## config.mk

```make
export PLATFORM = ihp-sg13g2
export DESIGN_NAME = parking_log_ctrl
export DESIGN_NICKNAME = d
export VERILOG_FILES = /design/src/rtl/parking_log_ctrl.sv
export SDC_FILE = /design/constraint.sdc
export NUM_CORES = 1
export LEC_CHECK = 0
export ABC_CLOCK_PERIOD_IN_PS = 1390
export BUFFER_PORTS_ARGS = -buffer_cell sg13g2_buf_2
export CAP_MARGIN = 15
export CORE_MARGIN = 25
export CORE_UTILIZATION = 50
export CTS_BUF_LIST = sg13g2_buf_4
export DETAILED_ROUTE_END_ITERATION = 6
export PLACE_DENSITY_LB_ADDON = 0.3
export REMOVE_ABC_BUFFERS = 1
export SYNTH_ARGS = -nofsm -noshare
export SYNTH_HDL_FRONTEND = slang
export SYNTH_SLANG_ARGS = --single-unit
```

## constraint.sdc

```tcl
create_clock -name clk -period 1.39 [get_ports clk]
set_clock_uncertainty 0.05 [all_clocks]
set_input_delay 0.278 -clock clk [delete_from_list [all_inputs] [get_ports clk]]
set_output_delay 0.278 -clock clk [all_outputs]
set_load 0.01 [all_outputs]
```

## src/rtl/parking_log_ctrl.sv

```systemverilog
// Circular 8-entry occupancy log in an external RAM: logs samples, streams them
// back oldest-first on request, and zero-fills the RAM on clear.
module parking_log_ctrl #(
    parameter int DATA_W = 16,
    parameter int ADDR_W = 3
) (
    input  logic              clk,
    input  logic              reset,
    input  logic              log_req,
    input  logic [DATA_W-1:0] log_data,
    input  logic              scan_start,
    input  logic              clear_req,
    output logic [ADDR_W-1:0] wr_addr,
    output logic [DATA_W-1:0] wr_data,
    output logic              wr_en,
    output logic [ADDR_W-1:0] rd_addr,
    input  logic [DATA_W-1:0] rd_data,
    output logic              scan_valid,
    output logic [DATA_W-1:0] scan_data,
    output logic [ADDR_W-1:0] scan_idx,
    output logic              scan_done,
    output logic [ADDR_W:0]   count,
    output logic              full,
    output logic              busy,
    output logic              log_drop
);
    localparam int DEPTH = 2 ** ADDR_W;
    localparam logic [ADDR_W:0]   CNT_MAX  = (ADDR_W + 1)'(DEPTH);
    localparam logic [ADDR_W:0]   CNT_ONE  = (ADDR_W + 1)'(1);
    localparam logic [ADDR_W-1:0] ADDR_ONE = ADDR_W'(1);
    localparam logic [ADDR_W-1:0] ADDR_TOP = ADDR_W'(DEPTH - 1);

    typedef enum logic [1:0] {IDLE, SCAN, CLEAR} state_t;

    state_t              state_reg;
    logic [ADDR_W-1:0]   wr_ptr_reg;
    logic [ADDR_W:0]     count_reg;
    logic [ADDR_W:0]     scan_n_reg;
    logic [ADDR_W-1:0]   idx_reg;
    logic [ADDR_W-1:0]   wr_addr_reg;
    logic [DATA_W-1:0]   wr_data_reg;
    logic                wr_en_reg;
    logic [ADDR_W-1:0]   rd_addr_reg;
    logic                scan_valid_reg;
    logic [DATA_W-1:0]   scan_data_reg;
    logic [ADDR_W-1:0]   scan_idx_reg;
    logic                scan_done_reg;
    logic                busy_reg;
    logic                log_drop_reg;

    assign wr_addr    = wr_addr_reg;
    assign wr_data    = wr_data_reg;
    assign wr_en      = wr_en_reg;
    assign rd_addr    = rd_addr_reg;
    assign scan_valid = scan_valid_reg;
    assign scan_data  = scan_data_reg;
    assign scan_idx   = scan_idx_reg;
    assign scan_done  = scan_done_reg;
    assign count      = count_reg;
    assign full       = (count_reg == CNT_MAX);
    assign busy       = busy_reg;
    assign log_drop   = log_drop_reg;

    always_ff @(posedge clk) begin
        if (reset) begin
            state_reg      <= IDLE;
            wr_ptr_reg     <= '0;
            count_reg      <= '0;
            scan_n_reg     <= '0;
            idx_reg        <= '0;
            wr_addr_reg    <= '0;
            wr_data_reg    <= '0;
            wr_en_reg      <= 1'b0;
            rd_addr_reg    <= '0;
            scan_valid_reg <= 1'b0;
            scan_data_reg  <= '0;
            scan_idx_reg   <= '0;
            scan_done_reg  <= 1'b0;
            busy_reg       <= 1'b0;
            log_drop_reg   <= 1'b0;
        end else begin
            wr_en_reg      <= 1'b0;
            scan_valid_reg <= 1'b0;
            scan_done_reg  <= 1'b0;
            // In IDLE a clear or scan request always wins, so any log alongside it is lost.
            log_drop_reg   <= log_req && ((state_reg != IDLE) || clear_req || scan_start);
            case (state_reg)
                IDLE: begin
                    if (clear_req) begin
                        state_reg   <= CLEAR;
                        busy_reg    <= 1'b1;
                        wr_ptr_reg  <= '0;
                        count_reg   <= '0;
                        wr_en_reg   <= 1'b1;
                        wr_addr_reg <= '0;
                        wr_data_reg <= '0;
                    end else if (scan_start) begin
                        if (count_reg == '0) begin
                            scan_done_reg <= 1'b1;
                        end else begin
                            state_reg   <= SCAN;
                            busy_reg    <= 1'b1;
                            scan_n_reg  <= count_reg;
                            idx_reg     <= '0;
                            // Once wrapped, the write pointer sits on the oldest entry.
                            rd_addr_reg <= full ? wr_ptr_reg : '0;
                        end
                    end else if (log_req) begin
                        wr_en_reg   <= 1'b1;
                        wr_addr_reg <= wr_ptr_reg;
                        wr_data_reg <= log_data;
                        wr_ptr_reg  <= wr_ptr_reg + ADDR_ONE;
                        if (count_reg != CNT_MAX) begin
                            count_reg <= count_reg + CNT_ONE;
                        end
                    end
                end
                SCAN: begin
                    scan_data_reg  <= rd_data;
                    scan_idx_reg   <= idx_reg;
                    scan_valid_reg <= 1'b1;
                    if ({1'b0, idx_reg} == scan_n_reg - CNT_ONE) begin
                        scan_done_reg <= 1'b1;
                        state_reg     <= IDLE;
                        busy_reg      <= 1'b0;
                        rd_addr_reg   <= '0;
                    end else begin
                        idx_reg     <= idx_reg + ADDR_ONE;
                        rd_addr_reg <= rd_addr_reg + ADDR_ONE;
                    end
                end
                CLEAR: begin
                    if (wr_addr_reg == ADDR_TOP) begin
                        state_reg <= IDLE;
                        busy_reg  <= 1'b0;
                    end else begin
                        wr_en_reg   <= 1'b1;
                        wr_addr_reg <= wr_addr_reg + ADDR_ONE;
                        wr_data_reg <= '0;
                    end
                end
                default: begin
                    state_reg <= IDLE;
                    busy_reg  <= 1'b0;
                end
            endcase
        end
    end
endmodule
```

==> impl_metrics.env, run 1 <==
export IMPL_wl_metal3_mm=5.235
export IMPL_grt_pass1_wl_mm=18.30
export IMPL_syn_instance_count=332
export IMPL_drive_above_1_share_pct=24.17
export IMPL_highest_layer="Metal5"
export IMPL_ir_drop_v=0.004819
export IMPL_gp_congestion=0.5537
export IMPL_drv_fanout=1
export IMPL_cts_max_path_buffers=2
export IMPL_taps=0
export IMPL_netlist_top_cells_area="dfrbpq_1, nand2_1, a21oi_1"
export IMPL_yosysWarnings=1
export IMPL_postCtsSetupBuffers=0
export IMPL_hold_buffers=0
export IMPL_vias=2765
export IMPL_nNetsFinal=546
export IMPL_cap_violations=0
export IMPL_period_share_pct=91.20
export IMPL_start_util_pct=52.39
export IMPL_clk_latency_ns=0.28
export IMPL_clkTransAtPathRegs_ns=0.04
export IMPL_yosysSeqAreaShare_pct=53.79
export IMPL_numCtsBuffers=17
export IMPL_crit_fanout=7
export IMPL_slew_viol_final=0
export IMPL_slew_headroom_pct=89.26
export IMPL_critPathKind="flop to primary output"
export IMPL_die_height_um=156.3
export IMPL_start_kind="flop"
export IMPL_post_place_cells=490
export IMPL_synth_top_cell_area_share_pct=53.79
export IMPL_avgViaCountPerCell=5.432
export IMPL_hold_viol_final=0
export IMPL_cp_required_ns=1.06
export IMPL_gr_total_overflow=0
export IMPL_initialDrtViolationCount=156
export IMPL_n_antenna_cell=0
export IMPL_antenna_left=0
export IMPL_violations="max-fanout violations"
export IMPL_die_area_um2=24420
export IMPL_yosysTopAreaCell="dfrbpq_1"
export IMPL_max_freq_mhz=788.8
export IMPL_antenna_found_initial=0
export IMPL_setup_viol=0
export IMPL_stdcell_count=509
export IMPL_outcome="finished with violations"
export IMPL_power_leakage_uw=0.2587
export IMPL_fin_crit_ns=1.268
export IMPL_wirelength_mm=11.88
export IMPL_port_buffers=87
export IMPL_tritoncts="built"
export IMPL_rows=27
export IMPL_area_delta_synth_final_pct=26.06
export IMPL_io_pins=88
export IMPL_arrival_ns=0.94
export IMPL_synthDistinctLibCells=34
export IMPL_syn_area_um2=5646
export IMPL_min_delay_path_class="primary input to flop"
export IMPL_first_pass_iters=4
export IMPL_fin_util_pct=66.04
export IMPL_metal4_length_um=445
export IMPL_synth_avg_cell_area_um2=17.01
export IMPL_chipWidth_um=156.3
export IMPL_synth_flop_cell="dfrbpq_1"
export IMPL_ys_seq_elements=62
export IMPL_power_per_cell_area_nw_per_um2=500.6
export IMPL_wl_metal2_mm=6.186
export IMPL_rsz0062_at_grt="no"
export IMPL_clock_sinks=62
export IMPL_grt_max_degree=17
export IMPL_grt_pass1_vias=2855
export IMPL_dp_hpwl_mm=9.664
export IMPL_finalPower_uw=3564
export IMPL_core_area_um2=10780
export IMPL_cts_max_level=4
export IMPL_worstSetupEndpointType="primary output"
export IMPL_tightest_slew_ns=0.2692
export IMPL_wl_per_cell_um=23.34
export IMPL_cts_root_buffer="buf_4"
export IMPL_grt_usage_pct=6.712
export IMPL_drc=0
## critical path, cell delays in order (launching register included)
cell and delay [ns]:
dfrbpq_1 0.18, buf_2 0.11, nor3_2 0.11, and2_1 0.16, buf_2 0.11
## layout make-up
class / instances / area, um2
inverters: 9 / 48.99
flip-flops and latches: 62 / 3037
repair buffers: 116 / 1012
fillers: 566 / 3660
tie cells: 62 / 450.0
clock buffers: 17 / 246.8
multi-input cells: 241 / 2312
clock inverters: 2 / 10.89
## cell usage in the layout (no fill, tap or decap), types with 16 or more instances in the layout
| cell | instances |
|---|---|
| o21ai_1 | 16 |
| buf_1 | 22 |
| and2_1 | 22 |
| nand2_1 | 55 |
| dfrbpq_1 | 62 |
| a21o_1 | 20 |
| tiehi | 62 |
| buf_2 | 94 |
| buf_4 | 17 |
| a21oi_1 | 41 |
## cell usage after synthesis, types with 5 or more instances
master,count
dfrbpq_1,62
nand2_1,55
a21oi_1,41
and2_1,22
a21o_1,20
o21ai_1,16
nand3_1,15
nor2_1,11
buf_1,10
inv_1,9
nand2b_1,6
nor3_1,6
nand4_1,5
nor2b_1,5
or2_1,5
## routing by layer
metal	track usage (%)	up-vias
Metal1	-	1477
Metal2	16.63	1215
Metal3	10.58	70
Metal4	0.3582	3
Metal5	0	-
## logic make-up after synthesis
logic type      synth area share (%)
simple gates                   23.49
xor+xnor                       1.028
mux                            1.285
flops                          53.79
buf+inv                        5.270
compound gates                 15.00
other cells                   0.1285
## path summary, 6_finish.rpt
check,start,endpoint,slack (ns),cells past startpoint
worst max-delay path,count[1]$_SDFFE_PP0P_,full,0.12,4
worst min-delay path,rd_data[4],scan_data[4]$_SDFFE_PP0P_,0.12,3
worst max register to register,count[2]$_SDFFE_PP0P_,rd_addr[2]$_SDFFE_PP0P_,0.14,5
worst min register to register,scan_idx[0]$_SDFFE_PP0P_,scan_idx[0]$_SDFFE_PP0P_,0.25,2
## power by group
part           switching [uW]  internal, uW  total [uW]
logic                     135          94.3         229
registers                20.8          2460        2480
clock network             408           447         856
## metrics by stage
step,hold WS [ns],setup WS (ns),instance area [um2],setup TNS (ns)
final,0.1192,0.1223,7118,0
after global routing,0.09207,0.02773,7118,0
after CTS,0.1072,0.06414,7116,0
after detailed placement,0.2395,0.06640,6851,0
after global placement,0.2342,0.1253,6851,0
after floorplan,0.2272,-0.01960,5841,-0.01960
## repair_timing
action / 4_1_cts / 5_1_grt
gates cloned: 0 / 0
endpoints found under the setup margin: 1 / 1
resized for setup: 1 / 1
Power figures use the tool's default switching activity.
==> inputs of run 2 (changes only) <==
- CELL_PAD_IN_SITES_DETAIL_PLACEMENT: not set -> 1
- CELL_PAD_IN_SITES_GLOBAL_PLACEMENT: not set -> 1
- CORE_UTILIZATION: 50 -> 43
==> run 2 against run 1 <==
Compared with the run above:
- the run still ends with max-fanout violations unresolved
- die area is 11% higher
- routed wire length grew 14%
- count of clock-buffer cells in the layout unchanged
- worst hold slack worse by 0.0011 ns
- flip-flop and latch count unchanged
- sequential power hardly changed
==> impl_metrics.env, run 2 (synthesis gave the netlist of run 1 again) <==
export IMPL_outcome="finished with violations"
export IMPL_violations="max-fanout violations"
export IMPL_slew_viol_final=0
export IMPL_first_pass_iters=4
export IMPL_slowest_delay_ns=0.18
export IMPL_drc=0
export IMPL_die_area_um2=27090
export IMPL_avgViaCountPerCell=5.469
export IMPL_layout_commonest_cell="buf_2"
export IMPL_gp_congestion=0.5636
export IMPL_period_share_pct=92.49
export IMPL_initialDrtViolationCount=156
export IMPL_grt_usage_pct=6.792
export IMPL_cp_startpoint="count[2]$_SDFFE_PP0P_"
export IMPL_pwr_share_seq_pct=69.1
export IMPL_chipWidth_um=164.6
export IMPL_grt_pass1_vias=2939
export IMPL_antenna_left=0
export IMPL_postCtsSetupBuffers=0
export IMPL_regArea_um2=3037
export IMPL_area_delta_synth_final_pct=26.41
export IMPL_cts_max_path_buffers=2
export IMPL_ir_drop_v=0.005286
export IMPL_nNetsFinal=549
export IMPL_power_per_cell_area_nw_per_um2=502.7
export IMPL_reg2reg_from="state_reg[1]$_SDFFE_PP0P_"
export IMPL_p_sw_share_pct=16.42
export IMPL_arrival_ns=0.96
export IMPL_slowest_stage="dfrbpq_1"
export IMPL_start_kind="flop"
export IMPL_reg2reg_depth=6
export IMPL_critPathKind="flop to primary output"
export IMPL_r2r_setup_slack_ns=0.13
export IMPL_fin_crit_ns=1.286
export IMPL_core_area_um2=12470
export IMPL_grt_pass1_wl_mm=20.26
export IMPL_setup_viol=0
export IMPL_clk_latency_ns=0.28
export IMPL_max_freq_mhz=777.8
export IMPL_crit_fanout=5
export IMPL_min_delay_path_class="primary input to flop"
export IMPL_taps=0
export IMPL_antenna_found_initial=0
export IMPL_final_cell_mix="buf_2, dfrbpq_1, tiehi"
export IMPL_cpLargestDelayFamily="simple AND/OR/NAND/NOR gates"
export IMPL_cts_max_level=4
export IMPL_dp_hpwl_mm=11.02
export IMPL_finalPower_uw=3588
export IMPL_tritoncts="built"
export IMPL_multi_input_area_um2=2317
export IMPL_port_buffers=87
export IMPL_rows=29
export IMPL_cp_required_ns=1.06
export IMPL_drive_above_1_share_pct=23.63
export IMPL_crit_cells=4
export IMPL_hold_viol_final=0
export IMPL_wirelength_mm=13.52
export IMPL_wl_per_cell_um=26.41
export IMPL_io_pins=88
export IMPL_cap_violations=0
export IMPL_rsz0062_at_grt="no"
export IMPL_p_int_uw=2999
export IMPL_hold_slack_ns=0.1182
export IMPL_hold_buffers=0
export IMPL_hp_start="rd_data[9]"
export IMPL_slew_headroom_pct=90.05
export IMPL_grt_max_degree=17
export IMPL_worstSetupEndpointType="primary output"
export IMPL_die_height_um=164.6
export IMPL_clkTransAtPathRegs_ns=0.04
export IMPL_numCtsBuffers=17
export IMPL_clock_sinks=62
export IMPL_clkPwrFrac_pct=24.3
export IMPL_n_antenna_cell=0
export IMPL_worstReg2RegEnd="wr_data[14]$_SDFFE_PP0P_"
export IMPL_critPathBufInv=2
export IMPL_fin_util_pct=57.24
export IMPL_vias=2800
export IMPL_crit_chain="buf_1 -> nor3_2 -> and2_2 -> buf_2"
export IMPL_crit_end="full"
export IMPL_gr_total_overflow=0
export IMPL_drv_fanout=1
export IMPL_post_cts_resized=0
export IMPL_start_util_pct=45.28
export IMPL_tightest_slew_ns=0.2494
export IMPL_combPwrFrac_pct=6.5
export IMPL_setup_tns_ns=0
export IMPL_cts_root_buffer="buf_4"
export IMPL_fillers=885
export IMPL_p_sw_uw=589.0
export IMPL_power_leakage_uw=0.3095
[run 2: changes by cell type in the layout (fill, tap and decap cells not counted)]
cell	change
and2_1	-1
nor2b_1	-1
nor2b_2	+1
buf_1	+7
buf_2	-4
and2_2	+1
[run 2: worst min-delay path: stages]
cell and delay [ns]:
buf_2 0.06, nand2_1 0.03, a21oi_1 0.05
[run 2: area by class of cell]
cell class | count | share of cell area [%]
repair buffers | 119 | 14.39
multi-input cells | 241 | 32.46
clock buffers | 17 | 3.457
tie cells | 62 | 6.304
inverters | 9 | 0.6863
flip-flops and latches | 62 | 42.55
clock inverters | 2 | 0.1525
[run 2: power groups by stage]
stage                     logic [uW]  clock network (uW)  registers, uW
after global routing             263                 970           2480
after floorplan                  102                   0           2510
final                            235                 873           2480
after global placement           222                   0           2510
after CTS                        233                 901           2480
after detailed placement         231                   0           2510
[run 2: through the flow]
step,instances,setup WS (ns),instance area (um2)
after floorplan,374,-0.01960,5841
after global placement,493,0.1197,6868
after detailed placement,493,0.06685,6868
after CTS,512,0.01020,7125
after global routing,512,0.01447,7138
final,512,0.1044,7138
[run 2: how the worst min path moves through the flow]
stage | end | slack [ns] | depth (start not counted)
5_1_grt | scan_data[10]$_SDFFE_PP0P_ | 0.1 | 3
2_1_floorplan | scan_idx[2]$_SDFFE_PP0P_ | 0.23 | 2
3_5_place_dp | scan_data[0]$_SDFFE_PP0P_ | 0.24 | 2
3_3_place_gp | scan_data[0]$_SDFFE_PP0P_ | 0.24 | 2
6_report | scan_data[9]$_SDFFE_PP0P_ | 0.12 | 3
4_1_cts | scan_data[9]$_SDFFE_PP0P_ | 0.11 | 3
[run 2: metal layers]
metal   wire length [um]  up-vias  track usage (%)
Metal3              5698       34            10.09
Metal1                 -     1482                -
Metal5                 0        -                0
Metal2              7608     1284            17.97
Metal4               216        0                0
==> inputs of run 3 (changes only) <==
- PLACE_DENSITY_LB_ADDON: 0.3 -> 0.2
==> run 3 against run 2 <==
Compared with the run above:
- core utilization increased by 0.36 points
- non-clock buffer count increased by 7
- highest routed layer unchanged
- sequential share of layout area decreased by 0.27 points
- the run still ends with max-fanout violations unresolved
- combinational power increased by 3%
- via count decreased by 1.7%
- largest power group unchanged
- fmax about the same
- register-to-register slack about the same
- die area unchanged
- clock power decreased by 1%
- critical path type unchanged
- cell count increased by 1.4%
==> impl_metrics.env, run 3 (synthesis gave the netlist of run 1 again) <==
export IMPL_holdPathStages=3
export IMPL_r2r_setup_slack_ns=0.13
export IMPL_clkPwrFrac_pct=24.1
export IMPL_violations="max-fanout violations"
export IMPL_setup_viol=0
export IMPL_rsz0062_at_grt="no"
export IMPL_hp_start="rd_data[7]"
export IMPL_clock_sinks=62
export IMPL_worstReg2RegEnd="wr_data[7]$_SDFFE_PP0P_"
export IMPL_slew_headroom_pct=90.01
export IMPL_gp_congestion=0.5682
export IMPL_start_util_pct=45.28
export IMPL_final_cell_mix="buf_2, dfrbpq_1, tiehi"
export IMPL_p_int_uw=3003
export IMPL_outcome="finished with violations"
export IMPL_drive_above_1_share_pct=22.93
export IMPL_grt_max_degree=17
export IMPL_finalWorstSetupSlack_ns=0.1044
export IMPL_cts_max_path_buffers=2
export IMPL_cap_violations=0
export IMPL_tritoncts="built"
export IMPL_numCtsBuffers=17
export IMPL_grt_pass1_wl_mm=20.06
export IMPL_worstSetupEndpointType="primary output"
export IMPL_die_height_um=164.6
export IMPL_wl_per_cell_um=25.73
export IMPL_clkTransAtPathRegs_ns=0.04
export IMPL_start_kind="flop"
export IMPL_drv_fanout=1
export IMPL_chipWidth_um=164.6
export IMPL_clk_latency_ns=0.28
export IMPL_antenna_left=0
export IMPL_reg2reg_depth=6
export IMPL_tightest_slew_ns=0.2506
export IMPL_gr_total_overflow=0
export IMPL_area_delta_synth_final_pct=27.22
export IMPL_layout_commonest_cell="buf_2"
export IMPL_slew_viol_final=0
export IMPL_port_buffers=87
export IMPL_hold_viol_final=0
export IMPL_n_antenna_cell=0
export IMPL_first_pass_iters=4
export IMPL_p_sw_uw=582.5
export IMPL_initialDrtViolationCount=112
export IMPL_die_area_um2=27090
export IMPL_post_place_ws_ns=0.06086
export IMPL_drc=0
export IMPL_combPwrFrac_pct=6.8
export IMPL_avgViaCountPerCell=5.304
export IMPL_nNetsFinal=556
export IMPL_arrival_ns=0.96
export IMPL_crit_fanout=5
export IMPL_grt_usage_pct=6.781
export IMPL_power_leakage_uw=0.3137
export IMPL_vias=2753
export IMPL_rows=29
export IMPL_antenna_found_initial=0
export IMPL_max_freq_mhz=777.8
export IMPL_hold_buffers=0
export IMPL_power_per_cell_area_nw_per_um2=499.1
export IMPL_wirelength_mm=13.36
export IMPL_core_area_um2=12470
export IMPL_taps=0
export IMPL_reg2reg_from="wr_addr[0]$_SDFFE_PP0P_"
export IMPL_cp_required_ns=1.06
export IMPL_dp_hpwl_mm=10.83
export IMPL_fillers=866
export IMPL_io_pins=88
export IMPL_critPathKind="flop to primary output"
export IMPL_grt_pass1_vias=2907
export IMPL_min_delay_path_class="primary input to flop"
export IMPL_pwr_share_seq_pct=69.1
export IMPL_cts_max_level=4
export IMPL_fin_crit_ns=1.286
export IMPL_p_sw_share_pct=16.25
export IMPL_cts_root_buffer="buf_4"
export IMPL_ir_drop_v=0.01371
export IMPL_hold_path_end="scan_data[7]$_SDFFE_PP0P_"
export IMPL_period_share_pct=92.49
export IMPL_setup_tns_ns=0
run 3: worst max-delay path by stage:
stage / startpoint / end / slack (ns) / depth (start not counted)
3_5_place_dp: log_req / wr_data[7]$_SDFFE_PP0P_ / 0.06 / 7
6_report: count[2]$_SDFFE_PP0P_ / full / 0.10 / 4
3_3_place_gp: log_req / wr_data[7]$_SDFFE_PP0P_ / 0.12 / 7
2_1_floorplan: state_reg[0]$_SDFFE_PP0P_ / rd_addr[1]$_SDFFE_PP0P_ / -0.02 / 5
4_1_cts: count[2]$_SDFFE_PP0P_ / full / 0.04 / 4
5_1_grt: count[2]$_SDFFE_PP0P_ / full / 0.003 / 4
run 3: power by group through the flow:
stage	clock [uW]	combinational, uW	sequential (uW)
after floorplan	0	102	2510
after global placement	0	227	2500
after detailed placement	0	235	2510
after CTS	892	237	2480
after global routing	967	272	2480
final	864	243	2480
run 3: area by class of cell:
cell class                 count  area (um2)  share of cell area, %
sequential                    62        3037                  42.28
clock inverter                 2       10.89                 0.1516
inverter                       9       48.99                 0.6820
timing repair buffer         126        1076                  14.98
tie                           62       450.0                  6.264
multi-input combinational    241        2313                  32.21
clock buffer                  17       246.8                  3.435
run 3: per-stage QoR:
stage	hold slack, ns	cell area (um2)	util (%)	cells	power (uW)
floorplan	0.2272	5841	-	374	2612
global placement	0.2349	6880	55.17	495	2731
detailed placement	0.2407	6880	55.17	495	2741
CTS	0.1012	7145	57.30	514	3607
global route	0.07448	7183	57.60	519	3718
finish	0.1188	7183	57.60	519	3585
run 3: per-layer routing:
| metal | up-vias | routed length (um) | track usage, % |
|---|---|---|---|
| Metal1 | 1493 | - | - |
| Metal3 | 44 | 5572 | 9.957 |
| Metal4 | 0 | 235 | 0.08490 |
| Metal2 | 1216 | 7547 | 18.00 |
| Metal5 | - | 0 | 0 |
run 3: repair_timing:
item | in CTS | in global routing
gates resized for setup | 1 | 1
setup buffers | 0 | 5
pin swaps | 0 | 1
hold endpoints to repair | 0 | 0
setup endpoints to repair | 1 | 4
run 3: critical path, cell delays in order (launching register included):
cell,delay [ns]
dfrbpq_1,0.19
buf_1,0.13
nor3_2,0.13
and2_2,0.15
buf_2,0.09
